File: config.mk
export PLATFORM = ihp-sg13g2
export DESIGN_NAME = alu_multicycle_ctrl
export DESIGN_NICKNAME = d
export VERILOG_FILES = /design/src/rtl/core_ctrl_pkg.sv /design/src/rtl/alu_op_decode.sv /design/src/rtl/alu_multicycle_ctrl.sv
export SDC_FILE = /design/constraint.sdc
export NUM_CORES = 1
export LEC_CHECK = 0
export BUFFER_PORTS_ARGS = -buffer_cell sg13g2_buf_1
export CORE_UTILIZATION = 50
export DETAILED_ROUTE_END_ITERATION = 6
export HOLD_SLACK_MARGIN = 0.1
export PLACE_DENSITY = 0.88
export SYNTH_ARGS = -nofsm -noshare
export SYNTH_HDL_FRONTEND = slang
export SYNTH_SLANG_ARGS = --single-unit
File: constraint.sdc
create_clock -name clk -period 1.8 [get_ports clk]
set_clock_uncertainty 0.1 [all_clocks]
set_input_delay 0.27 -clock clk [delete_from_list [all_inputs] [get_ports clk]]
set_output_delay 0.27 -clock clk [all_outputs]
set_load 0.1 [all_outputs]
File: src/rtl/core_ctrl_pkg.sv
// Shared definitions for the multicycle core control path: FSM states,
// ALU operation codes, opcode/funct encodings and operand-select encodings.
package core_ctrl_pkg;

   typedef enum logic [3:0] {
      ST_INIT,
      ST_FETCH,
      ST_DECODE,
      ST_EXEC_R,
      ST_EXEC_I,
      ST_MEM_ADDR,
      ST_MEM_RD,
      ST_MEM_WR,
      ST_WB_ALU,
      ST_WB_MEM,
      ST_BRANCH,
      ST_TRAP
   } state_t;

   localparam logic [3:0] ALUOP_ADD = 4'b0010;
   localparam logic [3:0] ALUOP_SUB = 4'b0110;
   localparam logic [3:0] ALUOP_AND = 4'b0000;
   localparam logic [3:0] ALUOP_OR  = 4'b0001;
   localparam logic [3:0] ALUOP_SRL = 4'b1010;

   localparam logic [6:0] OPC_RTYPE  = 7'b0110011;
   localparam logic [6:0] OPC_OPIMM  = 7'b0010011;
   localparam logic [6:0] OPC_LOAD   = 7'b0000011;
   localparam logic [6:0] OPC_STORE  = 7'b0100011;
   localparam logic [6:0] OPC_BRANCH = 7'b1100011;

   localparam logic [2:0] F3_ADD_SUB = 3'b000;
   localparam logic [2:0] F3_SRL     = 3'b101;
   localparam logic [2:0] F3_OR      = 3'b110;
   localparam logic [2:0] F3_AND     = 3'b111;
   localparam logic [2:0] F3_WORD    = 3'b010;
   localparam logic [2:0] F3_BEQ     = 3'b000;

   localparam logic [6:0] F7_BASE = 7'b0000000;
   localparam logic [6:0] F7_ALT  = 7'b0100000;

   localparam logic [1:0] SRC_A_PC    = 2'b00;
   localparam logic [1:0] SRC_A_RS1   = 2'b01;
   localparam logic [1:0] SRC_A_OLDPC = 2'b10;

   localparam logic [1:0] SRC_B_RS2  = 2'b00;
   localparam logic [1:0] SRC_B_FOUR = 2'b01;
   localparam logic [1:0] SRC_B_IMM  = 2'b10;

   // Picks the state following DECODE; anything outside the supported subset traps.
   function automatic state_t decode_target(input logic [6:0] opcode,
                                            input logic [2:0] funct3,
                                            input logic [6:0] funct7);
      state_t nxt;
      nxt = ST_TRAP;
      case (opcode)
         OPC_RTYPE: begin
            if (funct7 == F7_BASE &&
                (funct3 == F3_ADD_SUB || funct3 == F3_AND ||
                 funct3 == F3_OR || funct3 == F3_SRL))
               nxt = ST_EXEC_R;
            else if (funct7 == F7_ALT && funct3 == F3_ADD_SUB)
               nxt = ST_EXEC_R;
         end
         OPC_OPIMM:  if (funct3 == F3_ADD_SUB) nxt = ST_EXEC_I;
         OPC_LOAD:   if (funct3 == F3_WORD)    nxt = ST_MEM_ADDR;
         OPC_STORE:  if (funct3 == F3_WORD)    nxt = ST_MEM_ADDR;
         OPC_BRANCH: if (funct3 == F3_BEQ)     nxt = ST_BRANCH;
         default:    nxt = ST_TRAP;
      endcase
      return nxt;
   endfunction

endpackage

File: src/rtl/alu_op_decode.sv
// Combinational ALU operation selection from control state and funct fields.
// Kept separate so a pipelined core can reuse the same funct mapping.
module alu_op_decode
   import core_ctrl_pkg::*;
(
   input  state_t     state,
   input  logic [2:0] funct3,
   input  logic [6:0] funct7,
   output logic [3:0] alu_op
);

   // Register ops follow funct; branches compare by subtraction; everything else adds.
   always_comb begin
      alu_op = ALUOP_ADD;
      case (state)
         ST_EXEC_R: begin
            case (funct3)
               F3_ADD_SUB: alu_op = (funct7 == F7_ALT) ? ALUOP_SUB : ALUOP_ADD;
               F3_AND:     alu_op = ALUOP_AND;
               F3_OR:      alu_op = ALUOP_OR;
               F3_SRL:     alu_op = ALUOP_SRL;
               default:    alu_op = ALUOP_ADD;
            endcase
         end
         ST_BRANCH: alu_op = ALUOP_SUB;
         default:   alu_op = ALUOP_ADD;
      endcase
   end

endmodule

File: src/rtl/alu_multicycle_ctrl.sv
// Multicycle control FSM for the RV32I-subset core: sequences fetch, decode,
// execute, memory and write-back over a shared ALU and memory port.
module alu_multicycle_ctrl
   import core_ctrl_pkg::*;
#(
   parameter int RETIRE_W = 32
) (
   input  logic                clk,
   input  logic                reset,
   input  logic [31:0]         instr,
   input  logic                zero,
   input  logic                mem_ready,
   output logic [3:0]          alu_op,
   output logic [1:0]          alu_src_a,
   output logic [1:0]          alu_src_b,
   output logic                pc_en,
   output logic                pc_source,
   output logic                ir_write,
   output logic                mem_read,
   output logic                mem_write,
   output logic                i_or_d,
   output logic                reg_write,
   output logic                mem_to_reg,
   output logic                illegal,
   output logic [RETIRE_W-1:0] retired
);

   state_t              state_q;
   state_t              state_d;
   logic                retire_now;
   logic                illegal_q;
   logic [RETIRE_W-1:0] retired_q;

   logic [6:0] opcode;
   logic [2:0] funct3;
   logic [6:0] funct7;
   logic       unused_instr_bits;

   assign opcode = instr[6:0];
   assign funct3 = instr[14:12];
   assign funct7 = instr[31:25];
   // Register and immediate fields belong to the datapath, not the controller.
   assign unused_instr_bits = ^{instr[24:15], instr[11:7]};

   alu_op_decode u_alu_op_decode (
      .state  (state_q),
      .funct3 (funct3),
      .funct7 (funct7),
      .alu_op (alu_op)
   );

   // State register; reset aborts whatever instruction is in flight.
   always_ff @(posedge clk or posedge reset) begin
      if (reset) state_q <= ST_INIT;
      else       state_q <= state_d;
   end

   // Retirement counter and sticky illegal flag.
   always_ff @(posedge clk or posedge reset) begin
      if (reset) begin
         retired_q <= '0;
         illegal_q <= 1'b0;
      end else begin
         if (retire_now)          retired_q <= retired_q + RETIRE_W'(1);
         if (state_d == ST_TRAP)  illegal_q <= 1'b1;
      end
   end

   // Next-state and Moore outputs; pc_en/ir_write in FETCH and pc_en in BRANCH are combinational.
   always_comb begin
      state_d    = state_q;
      retire_now = 1'b0;
      alu_src_a  = SRC_A_PC;
      alu_src_b  = SRC_B_RS2;
      pc_en      = 1'b0;
      pc_source  = 1'b0;
      ir_write   = 1'b0;
      mem_read   = 1'b0;
      mem_write  = 1'b0;
      i_or_d     = 1'b0;
      reg_write  = 1'b0;
      mem_to_reg = 1'b0;
      case (state_q)
         ST_INIT: state_d = ST_FETCH;
         ST_FETCH: begin
            mem_read  = 1'b1;
            alu_src_a = SRC_A_PC;
            alu_src_b = SRC_B_FOUR;
            if (mem_ready) begin
               ir_write = 1'b1;
               pc_en    = 1'b1;
               state_d  = ST_DECODE;
            end
         end
         ST_DECODE: begin
            alu_src_a = SRC_A_OLDPC;
            alu_src_b = SRC_B_IMM;
            state_d   = decode_target(opcode, funct3, funct7);
         end
         ST_EXEC_R: begin
            alu_src_a = SRC_A_RS1;
            alu_src_b = SRC_B_RS2;
            state_d   = ST_WB_ALU;
         end
         ST_EXEC_I: begin
            alu_src_a = SRC_A_RS1;
            alu_src_b = SRC_B_IMM;
            state_d   = ST_WB_ALU;
         end
         ST_MEM_ADDR: begin
            alu_src_a = SRC_A_RS1;
            alu_src_b = SRC_B_IMM;
            state_d   = (opcode == OPC_LOAD) ? ST_MEM_RD : ST_MEM_WR;
         end
         ST_MEM_RD: begin
            i_or_d   = 1'b1;
            mem_read = 1'b1;
            if (mem_ready) state_d = ST_WB_MEM;
         end
         ST_MEM_WR: begin
            i_or_d    = 1'b1;
            mem_write = 1'b1;
            if (mem_ready) begin
               state_d    = ST_FETCH;
               retire_now = 1'b1;
            end
         end
         ST_WB_ALU: begin
            reg_write  = 1'b1;
            state_d    = ST_FETCH;
            retire_now = 1'b1;
         end
         ST_WB_MEM: begin
            reg_write  = 1'b1;
            mem_to_reg = 1'b1;
            state_d    = ST_FETCH;
            retire_now = 1'b1;
         end
         ST_BRANCH: begin
            alu_src_a  = SRC_A_RS1;
            alu_src_b  = SRC_B_RS2;
            pc_source  = 1'b1;
            pc_en      = zero;
            state_d    = ST_FETCH;
            retire_now = 1'b1;
         end
         ST_TRAP: state_d = ST_TRAP;
         default: state_d = ST_INIT;
      endcase
   end

   assign illegal = illegal_q;
   assign retired = retired_q;

endmodule

Word-level counts from Yosys, hierarchy flattened --
Cells that the tools add are included.
Storage, ports and cells: word-level logic and storage cells 69, bits of input ports 36, register bits 37
Cells by class: reductions and logical operators 17, add/subtract/negate cells 1, equal/unequal tests 22, multiplexer cells 26
Operators by type and width (count):
- adder 32 x 1 -> 32 bit, second input constant | 1
- case mux 4 bit (4 select lines) | 2
- case mux 4 bit (8 select lines) | 1
- 2-to-1 mux 4 bit | 7
- equality test 7 x 6 -> 1 bit, second input constant | 3
- equality test 4 bit, second input constant | 5
- equality test 4 x 3 -> 1 bit, second input constant | 4
- 2-to-1 mux 1 bit | 10
- OR reduction 2 bit | 5
- equality test 3 bit, second input constant | 3
- equality test 4 x 2 -> 1 bit, second input constant | 2
- case mux 2 bit (2 select lines) | 2
- case mux 4 bit (2 select lines) | 1
- OR reduction 4 bit | 2
- equality test 7 x 2 -> 1 bit, second input constant | 1
- equality test 7 x 5 -> 1 bit, second input constant | 1
- equality test 7 bit, second input constant | 1
- zero test 7 bit | 1
- OR reduction 3 bit | 2
- equality test 4 x 1 -> 1 bit, second input constant | 1
- zero test 4 bit | 1
- case mux 1 bit (2 select lines) | 2
- equality test 3 x 2 -> 1 bit, second input constant | 1
- zero test 3 bit | 1
- 3 further kinds | 6

Logic depth before layout (Yosys ltp) --
Gate-level depths: netlist (run 1).
depth after elaboration 9, gate-level depth with buffers 8

Cells and area by module --
Synthesis (run 1) repeated with hierarchy kept, for this count alone.
Unflattened totals: cell total of the unflattened synthesis 229, area total of the unflattened synthesis 3826.5 µm²
By module, submodules not included:
- alu_multicycle_ctrl | seq. area each 1812.6 µm², area each 3677.7 µm², times used 1, cells each 215
- alu_op_decode | seq. area each 0.0 µm², area each 148.8 µm², times used 1, cells each 14

Least setup slack after synthesis (run 1) --
OpenSTA, ideal clock, no wires.
path type register -> output, start point register state_q[1], end point output pc_en, arrival time 2.402 ns, data required time 1.430 ns, path buffers 1, setup slack -0.972 ns, cell stages (with the launch flop) 7, cells stage by stage dfrbpq_1 > buf_1 > nand2b_1 > nor3_1 > and2_1 > a21oi_1 > inv_1
Between the ends: longest elaborated chain between the ends 2, elaborated cells on any way between the ends 3
Ends and longest elaborated chain:
- start: declaration | RTL line alu_multicycle_ctrl.sv:28 | state_t state_q;
- start signal: assignment | RTL line alu_multicycle_ctrl.sv:55 | else state_q <= state_d;
- equality test 4 bit or equality test 4 x 1 -> 1 bit (tied branches) | RTL line alu_multicycle_ctrl.sv:83 | case (state_q)
- case mux 1 bit (2 select lines) (*) | RTL line alu_multicycle_ctrl.sv:83
- end: declaration | RTL line alu_multicycle_ctrl.sv:16 | output logic pc_en,
Every way passes the cells marked *; elsewhere a longest branch is shown, timed or not.

Worst setup path after layout (run 1) --
start point register state_q[2], end point output alu_op[2]
Between the ends: longest elaborated chain between the ends 2, elaborated cells on any way between the ends 3
Ends and longest elaborated chain:
- equality test 4 bit or equality test 4 x 2 -> 1 bit (tied branches) | RTL line alu_op_decode.sv:15 | case (state)
- case mux 4 bit (2 select lines) (*) | RTL line alu_op_decode.sv:15
- end: declaration | RTL line alu_multicycle_ctrl.sv:13 | output logic [3:0] alu_op,
Marks and branches as above.

==> results_dict.tcl, run 1 <==
set metrics [dict create \
    tap_cells 0 \
    multi_input_area_um2 1690 \
    wire_per_inst_um 21.7 \
    worstPathCellList "buf_1, nor2_2, and2_1, nand3_1, o21ai_1, buf_2" \
    start_kind "register" \
    cts_max_level 3 \
    path_class "reg -> out" \
    hold_ws_ns 0.185 \
    n_antenna_cell 0 \
    cts_resized 0 \
    r2r_cells 6 \
    ys_seq_area_share_pct 49.6 \
    slowest_stage "dfrbpq_1" \
    dr.pass1.iters 4 \
    synth.distinct_cells 30 \
    antenna_found_initial 0 \
    power_mw 2.87 \
    yosysTopAreaCellShare_pct 49.6 \
    fill_cells 357 \
    cts_hold_buf 0 \
    finalHoldViolCount 0 \
    r2r-start "retired[11]$_DFFE_PP0P_" \
    cp_top_family "buffers and inverters" \
    area_growth_pct 20.0 \
    timing.final.crit_share_pct 93.1 \
    cp-end-kind "primary output" \
    period_needed_ns 1.68 \
    start_util_pct 51.7 \
    grt_first_pass_wirelength_um 10400 \
    max_cap_violations 0 \
    p_per_area_nw_per_um2 655 \
    pre_cts_ws_ns 0.0555 \
    power.leakage_nw 191 \
    num_rows 22 \
    cts.sinks 37 \
    synth.net_count 251 \
    grt_start_max_net_pins 9 \
    place_hpwl_um 5460 \
    cp.arrival_ns 1.31 \
    critPathBufInv 2 \
    status "completed" \
    fmax_mhz 597 \
    route.final.wire_length_um 6640 \
    die_w_um 120 \
    worstMarginPinSlew_ns 0.435 \
    cts_buffers 9 \
    rsz0062_at_grt "false" \
    r2r-end "retired[31]$_DFFE_PP0P_" \
    port_buffers 69 \
    cts_tree "done" \
    regArea_um2 1820 \
    synth_cells 215 \
    die_y_um 120 \
    worstSetupEndpoint "alu_op[2]" \
    grt.overflow.total 0 \
    clk_pin_slew_worst_paths_ns 0.04 \
    cts.path.max_buffers 2 \
    max_slew_margin_pct 82.6 \
    cts_root_buffer "buf_4" \
    ys.flop_type "dfrbpq_1" \
    drtIter0Drc 43 \
    ys_ff_latch 37 \
    cp_max_fo 8 \
    fin_nets 338 \
    num_vias 1655 \
    hold_class "reg -> reg" \
    finalSetupViolations 0 \
    yosysTopAreaCell "dfrbpq_1" \
    fin_ws_ns 0.124 \
    core_area_um2 7070 \
    finalMaxSlewViolations 0 \
    drc 0 \
    crit_start "state_q[2]$_DFF_PP0_" \
    grt_pass1_vias 1699 \
    postCtsSetupBuffers 0 \
    syn_area_per_cell_um2 17.0 \
    cp.required_ns 1.43 \
    postRouteAntennaNets 0 \
    ff2ff_setup_slack_ns 0.16 \
    clk_latency_ns 0.22 \
    path_depth 6 \
    slowest_delay_ns 0.24 \
    grt_usage_pct 6.48 \
    pin_count 85 \
    die-area_um2 14500 \
    final_common_cell "buf_1" \
    synthTopCellsByArea "dfrbpq_1, xnor2_1, nor2_1" \
    netlist_area_um2 3650 \
    vdd_drop_max_v 0.00662 \
    yosys_warnings 1 \
    place_congestion 0.559 \
    final_cell_mix "buf_1, dfrbpq_1, xnor2_1" \
    drv_fanout 0 \
    layout-drive-gt1-share_pct 12.4 \
    fin_util_pct 62.1 \
    via_per_inst 5.41 \
]
## metal layers
layer / routed length (µm) / up-vias / track usage, %
Metal5: 0 / - / 0
Metal4: 155 / 0 / 0
Metal3: 2710 / 26 / 9.53
Metal2: 3780 / 699 / 17.3
Metal1: - / 930 / -
## synth_stat cells (4+ instances only)
cell and instances:
nand2b_1 8, nor3_1 6, nor2b_1 4, nand3_1 9, a21oi_1 7, xor2_1 8
nor2_1 24, and2_1 6, dfrbpq_1 37, nand2_1 15, o21ai_1 8, nor4_1 5
nand4_1 7, a22oi_1 4, inv_1 17, xnor2_1 24
## power by group
group | internal [mW] | switching (mW) | total (mW)
Combinational | 0.250 | 0.890 | 1.14
Clock | 0.207 | 0.184 | 0.390
Sequential | 1.27 | 0.0729 | 1.34
Total | 1.72 | 1.15 | 2.87
## logic make-up (layout without fill, tap and decap cells)
| family | Yosys count | after routing | share of synthesized area, % |
|---|---|---|---|
| AOI/OAI and AO/OA | 22 | 22 | 6.00 |
| muxes | 2 | 2 | 0.993 |
| xor gates and xnor gates | 32 | 32 | 12.7 |
| buffers and inverters | 22 | 113 | 4.62 |
| DFF | 37 | 37 | 49.6 |
| and+or+nand+nor | 100 | 100 | 26.1 |
## worst min-delay path by stage
stage / from / endpoint / slack, ns / cells past startpoint
3_3_place_gp: retired[31]$_DFFE_PP0P_ / retired[31]$_DFFE_PP0P_ / 0.17 / 1
3_5_place_dp: illegal$_DFFE_PP0P_ / illegal$_DFFE_PP0P_ / 0.17 / 1
5_1_grt: illegal$_DFFE_PP0P_ / illegal$_DFFE_PP0P_ / 0.20 / 1
4_1_cts: illegal$_DFFE_PP0P_ / illegal$_DFFE_PP0P_ / 0.19 / 1
2_1_floorplan: state_q[3]$_DFF_PP0_ / state_q[2]$_DFF_PP0_ / 0.23 / 2
6_report: illegal$_DFFE_PP0P_ / illegal$_DFFE_PP0P_ / 0.18 / 1
## sequential cells by signal (all words and copies together), names as in the netlist
register and cells:
state_q 4, retired 32, illegal 1
## cell type report
cell class / count / area share [%]
sequential: 37 / 41.5
clock inverter: 3 / 0.372
clock buffer: 12 / 3.48
timing repair buffer: 81 / 13.9
multi-input combinational: 156 / 38.5
inverter: 17 / 2.15
## through the flow
step	cell area, µm²	std cells	setup TNS [ns]
floorplan	3680	215	-0.580
global placement	4220	291	0
detailed placement	4220	291	0
CTS	4390	306	0
global route	4390	306	0
finish	4390	306	0
(Power assumes the default switching activity.)
==> run 2: changes to the inputs <==
--- a/config.mk
+++ b/config.mk
@@ -6,6 +6,7 @@
 export NUM_CORES = 1
 export LEC_CHECK = 0
 export BUFFER_PORTS_ARGS = -buffer_cell sg13g2_buf_1
+export CORE_MARGIN = 22
 export CORE_UTILIZATION = 50
 export DETAILED_ROUTE_END_ITERATION = 6
 export HOLD_SLACK_MARGIN = 0.1
==> run 2 against run 1 <==
Against the previous run: worst hold slack worse by 0.0027 ns; sequential power about the same; critical path depth fell by 1; largest power group unchanged; global-route usage is 0.38 points lower; wire length grew 6.9%; clock power grew 2%; register-to-register slack got worse by 0.03 ns.
==> results_dict.tcl, run 2 (synthesis results as in run 1) <==
set metrics [dict create \
    status "completed" \
    clk_latency_ns 0.22 \
    grt_pass1_vias 1762 \
    cp.arrival_ns 1.33 \
    postRouteAntennaNets 0 \
    timing.final.crit_share_pct 94.6 \
    largest_reg_flops 32 \
    max_cap_violations 0 \
    power.leakage_nw 186 \
    area_growth_pct 21.3 \
    final_cells 312 \
    final_common_cell "buf_1" \
    die_w_um 129 \
    r2r-end "retired[23]$_DFFE_PP0P_" \
    via_per_inst 5.40 \
    start_util_pct 51.7 \
    die_y_um 129 \
    max_slew_margin_pct 82.7 \
    r2r_cells 6 \
    finalMaxSlewViolations 0 \
    cts_root_buffer "buf_4" \
    worstSetupEndpoint "alu_op[1]" \
    core_area_um2 7070 \
    path_class "reg -> out" \
    rsz0062_at_grt "false" \
    cp-end-kind "primary output" \
    cts_hold_buf 0 \
    r2r-start "retired[11]$_DFFE_PP0P_" \
    grt.overflow.total 0 \
    grt_first_pass_wirelength_um 11200 \
    cts.sinks 37 \
    period_needed_ns 1.70 \
    layout-drive-gt1-share_pct 11.9 \
    power_mw 2.88 \
    die-area_um2 16800 \
    num_vias 1686 \
    tap_cells 0 \
    start_kind "register" \
    cts_max_level 3 \
    fmax_mhz 587 \
    ff2ff_setup_slack_ns 0.13 \
    drc 0 \
    cts_tree "done" \
    route.final.wire_length_um 7100 \
    fin_nets 343 \
    drtIter0Drc 59 \
    pin_count 85 \
    clk_pin_slew_worst_paths_ns 0.04 \
    grt_start_max_net_pins 9 \
    place_hpwl_um 5790 \
    vdd_drop_max_v 0.00682 \
    dr.pass1.iters 4 \
    drv_fanout 0 \
    port_buffers 69 \
    cts_buffers 9 \
    dp_cells 293 \
    place_congestion 0.552 \
    final_cell_mix "buf_1, dfrbpq_1, xnor2_1" \
    antenna_found_initial 0 \
    p_per_area_nw_per_um2 650 \
    cp.required_ns 1.43 \
    hold_ws_ns 0.182 \
    worstMarginPinSlew_ns 0.435 \
    n_antenna_cell 0 \
    fill_cells 370 \
    whs_path_depth 1 \
    num_rows 22 \
    crit_start "state_q[2]$_DFF_PP0_" \
    finalHoldViolCount 0 \
    finalSetupViolations 0 \
    cts.path.max_buffers 2 \
    wire_per_inst_um 22.7 \
    grt_usage_pct 6.10 \
    hold_class "reg -> reg" \
    cp_max_fo 8 \
]
run 2: cell types whose count changed in the layout (fill, tap and decap cells not counted):
cell,previous run,this run
buf_1,71,78
buf_4,9,10
buf_2,13,11
run 2: worst min path at each step:
| stage | startpoint | endpoint | slack, ns |
|---|---|---|---|
| 2_1_floorplan | state_q[3]$_DFF_PP0_ | state_q[2]$_DFF_PP0_ | 0.23 |
| 5_1_grt | state_q[3]$_DFF_PP0_ | state_q[2]$_DFF_PP0_ | 0.19 |
| 4_1_cts | state_q[3]$_DFF_PP0_ | state_q[2]$_DFF_PP0_ | 0.18 |
| 3_5_place_dp | state_q[3]$_DFF_PP0_ | state_q[2]$_DFF_PP0_ | 0.17 |
| 6_report | retired[13]$_DFFE_PP0P_ | retired[13]$_DFFE_PP0P_ | 0.18 |
| 3_3_place_gp | retired[31]$_DFFE_PP0P_ | retired[31]$_DFFE_PP0P_ | 0.17 |
run 2: routing by layer:
metal	routed length, µm	share of wire, %	global-route usage, %	vias up
Metal1	-	-	-	940
Metal2	4100	58	16.6	723
Metal3	2850	40	8.77	23
Metal4	140	2.0	0	0
Metal5	0	0	0	-
run 2: area by class of cell:
class | count | area, µm² | area share (%)
inverters | 17 | 94.3 | 2.13
multi-input cells | 156 | 1690 | 38.1
clock buffers | 13 | 160 | 3.60
clock inverters | 3 | 16.3 | 0.368
repair buffers | 86 | 651 | 14.7
flip-flops and latches | 37 | 1820 | 41.1
run 2: where the power goes:
part | switching, mW | internal, mW
Sequential | 0.0676 | 1.27
Combinational | 0.897 | 0.248
Clock | 0.186 | 0.213
run 2: what timing repair did:
action	CTS	global route
endpoints found under the setup margin	0	6
gates resized for setup	0	2
setup buffers	0	3
run 2: critical path, cell delays in order (launching register included):
cell	delay (ns)
dfrbpq_1	0.24
buf_1	0.17
nor2_2	0.11
and2_1	0.14
nand3_1	0.12
buf_1	0.32
run 2: per-stage QoR:
step	setup slack, ns	setup TNS [ns]	instance area (µm²)	util (%)
after global placement	0.216	0	4230	59.8
after detailed placement	0.0755	0	4230	59.8
final	0.0974	0	4430	62.7
after global routing	0.00788	0	4430	62.7
after floorplan	-0.319	-0.580	3680	-
after CTS	0.0536	0	4400	62.3
==> run 3: changes to the inputs <==
--- a/config.mk
+++ b/config.mk
@@ -8,6 +8,7 @@
 export BUFFER_PORTS_ARGS = -buffer_cell sg13g2_buf_1
 export CORE_MARGIN = 22
 export CORE_UTILIZATION = 50
+export CTS_BUF_LIST = sg13g2_buf_16
 export DETAILED_ROUTE_END_ITERATION = 6
 export HOLD_SLACK_MARGIN = 0.1
 export PLACE_DENSITY = 0.88
==> run 3 against run 2 <==
Against the previous run: via count up 2.4%; combinational power is essentially flat; largest cell class unchanged; worst hold slack worse by 0.0067 ns; final cell count unchanged; clock power rose to 2.5 times the previous value; fmax is 2.3% higher; sequential cell count unchanged; register-to-register slack barely moved; critical path depth rose by 1; critical endpoint is now retired[23]$_DFFE_PP0P_; highest routed layer unchanged.
==> results_dict.tcl, run 3 (synthesis results as in run 1) <==
set metrics [dict create \
    finalHoldViolCount 0 \
    clk_latency_ns 0.16 \
    num_vias 1726 \
    fin_ws_ns 0.136 \
    power.leakage_nw 180 \
    dp_cells 293 \
    power_mw 3.50 \
    dr.pass1.iters 4 \
    start_util_pct 51.7 \
    period_needed_ns 1.66 \
    grt.overflow.total 0 \
    pin_count 85 \
    cp_top_family "simple AND/OR/NAND/NOR gates" \
    grt_start_max_net_pins 9 \
    core_area_um2 7070 \
    drv_fanout 0 \
    final_cell_mix "buf_1, dfrbpq_1, xnor2_1" \
    place_congestion 0.552 \
    grt_pass1_vias 1791 \
    cts_resized 0 \
    drc 0 \
    pre_cts_ws_ns 0.0755 \
    rsz0062_at_grt "false" \
    finalSetupViolations 0 \
    max_slew_margin_pct 82.6 \
    status "completed" \
    fill_cells 343 \
    worstMarginPinSlew_ns 0.437 \
    largest_reg_flops 32 \
    finalMaxSlewViolations 0 \
    grt_usage_pct 6.30 \
    cts_tree "done" \
    die_y_um 129 \
    cts.sinks 37 \
    critPathBufInv 0 \
    vdd_drop_max_v 0.00600 \
    cp_max_fo 7 \
    cts_max_level 3 \
    die_w_um 129 \
    clk_pin_slew_worst_paths_ns 0.02 \
    cts.path.max_buffers 2 \
    via_per_inst 5.53 \
    max_cap_violations 0 \
    tap_cells 0 \
    start_kind "register" \
    wire_per_inst_um 23.4 \
    hold_class "reg -> reg" \
    setup_tns_ns 0 \
    num_rows 22 \
    area_growth_pct 28.5 \
    die-area_um2 16800 \
    grt_first_pass_wirelength_um 11500 \
    path_class "reg -> reg" \
    n_antenna_cell 0 \
    slowest_delay_ns 0.34 \
    port_buffers 69 \
    cp-end-kind "register" \
    drtIter0Drc 62 \
    fmax_mhz 601 \
    route.final.wire_length_um 7300 \
    place_hpwl_um 5790 \
    antenna_found_initial 0 \
    cp.arrival_ns 1.60 \
    cp.required_ns 1.74 \
    layout-drive-gt1-share_pct 11.5 \
    worstPathCellList "nand4_1, nor3_2, nand3_1, nor4_2, nand4_1, xnor2_1" \
    p_per_area_nw_per_um2 745 \
    cpMostUsedCell "nand4_1" \
    postRouteAntennaNets 0 \
    timing.final.crit_share_pct 92.5 \
    final_common_cell "buf_1" \
    fin_nets 343 \
    slowest_stage "nor4_2" \
    cts_buffers 9 \
    cts_root_buffer "buf_16" \
    final_cells 312 \
]
[run 3: cell count changes in the layout (fill, tap and decap cells not counted), sizes merged]
cell	delta
inv	+4
buf	-4
[run 3: where the power goes]
part,internal [mW],switching (mW)
sequential,1.27,0.0683
combinational,0.244,0.896
clock,0.736,0.278
total,2.25,1.24
[run 3: through the flow]
| step | cell area, µm² | utilization [%] | hold WS, ns |
|---|---|---|---|
| after floorplan | 3680 | - | 0.232 |
| after global placement | 4230 | 59.8 | 0.167 |
| after detailed placement | 4230 | 59.8 | 0.170 |
| after CTS | 4670 | 66.1 | 0.177 |
| after global routing | 4700 | 66.5 | 0.181 |
| final | 4700 | 66.5 | 0.175 |
[run 3: per-layer routing]
metal   track usage, %  routed length [µm]  up-vias
Metal4           0.116                 187        0
Metal3            8.75                2840       35
Metal2            17.5                4270      749
Metal5               0                   0        -
Metal1               -                   -      942
[run 3: worst paths after layout]
check	slack, ns	to	depth (start not counted)	start
worst max-delay path	0.14	retired[23]$_DFFE_PP0P_	6	retired[11]$_DFFE_PP0P_
worst min-delay path	0.18	state_q[2]$_DFF_PP0_	1	state_q[3]$_DFF_PP0_
worst max register to register	0.14	retired[23]$_DFFE_PP0P_	6	retired[11]$_DFFE_PP0P_
worst min register to register	0.18	state_q[2]$_DFF_PP0_	1	state_q[3]$_DFF_PP0_
max in group asynchronous	0.82	retired[16]$_DFFE_PP0P_	4	reset
min in group asynchronous	0.33	retired[27]$_DFFE_PP0P_	2	reset
[run 3: layout make-up]
type | instances | area [µm²] | area share [%]
multi-input cells | 156 | 1690 | 36.0
repair buffers | 86 | 644 | 13.7
clock buffers | 9 | 408 | 8.69
clock inverters | 7 | 38.1 | 0.811
flip-flops and latches | 37 | 1820 | 38.8
inverters | 17 | 94.3 | 2.01
[run 3: worst reg2reg max path, stage delays in order (launching register included)]
cell      delay [ns]
dfrbpq_2        0.20
nand4_1         0.24
nor3_2          0.13
nand3_1         0.21
nor4_2          0.35
nand4_1         0.20
xnor2_1         0.11
[run 3: timing repair]
item                       4_1_cts  5_1_grt
setup endpoints to repair        0        4
hold endpoints to repair         0        0
hold buffers                     0        0
setup buffers                    0        3
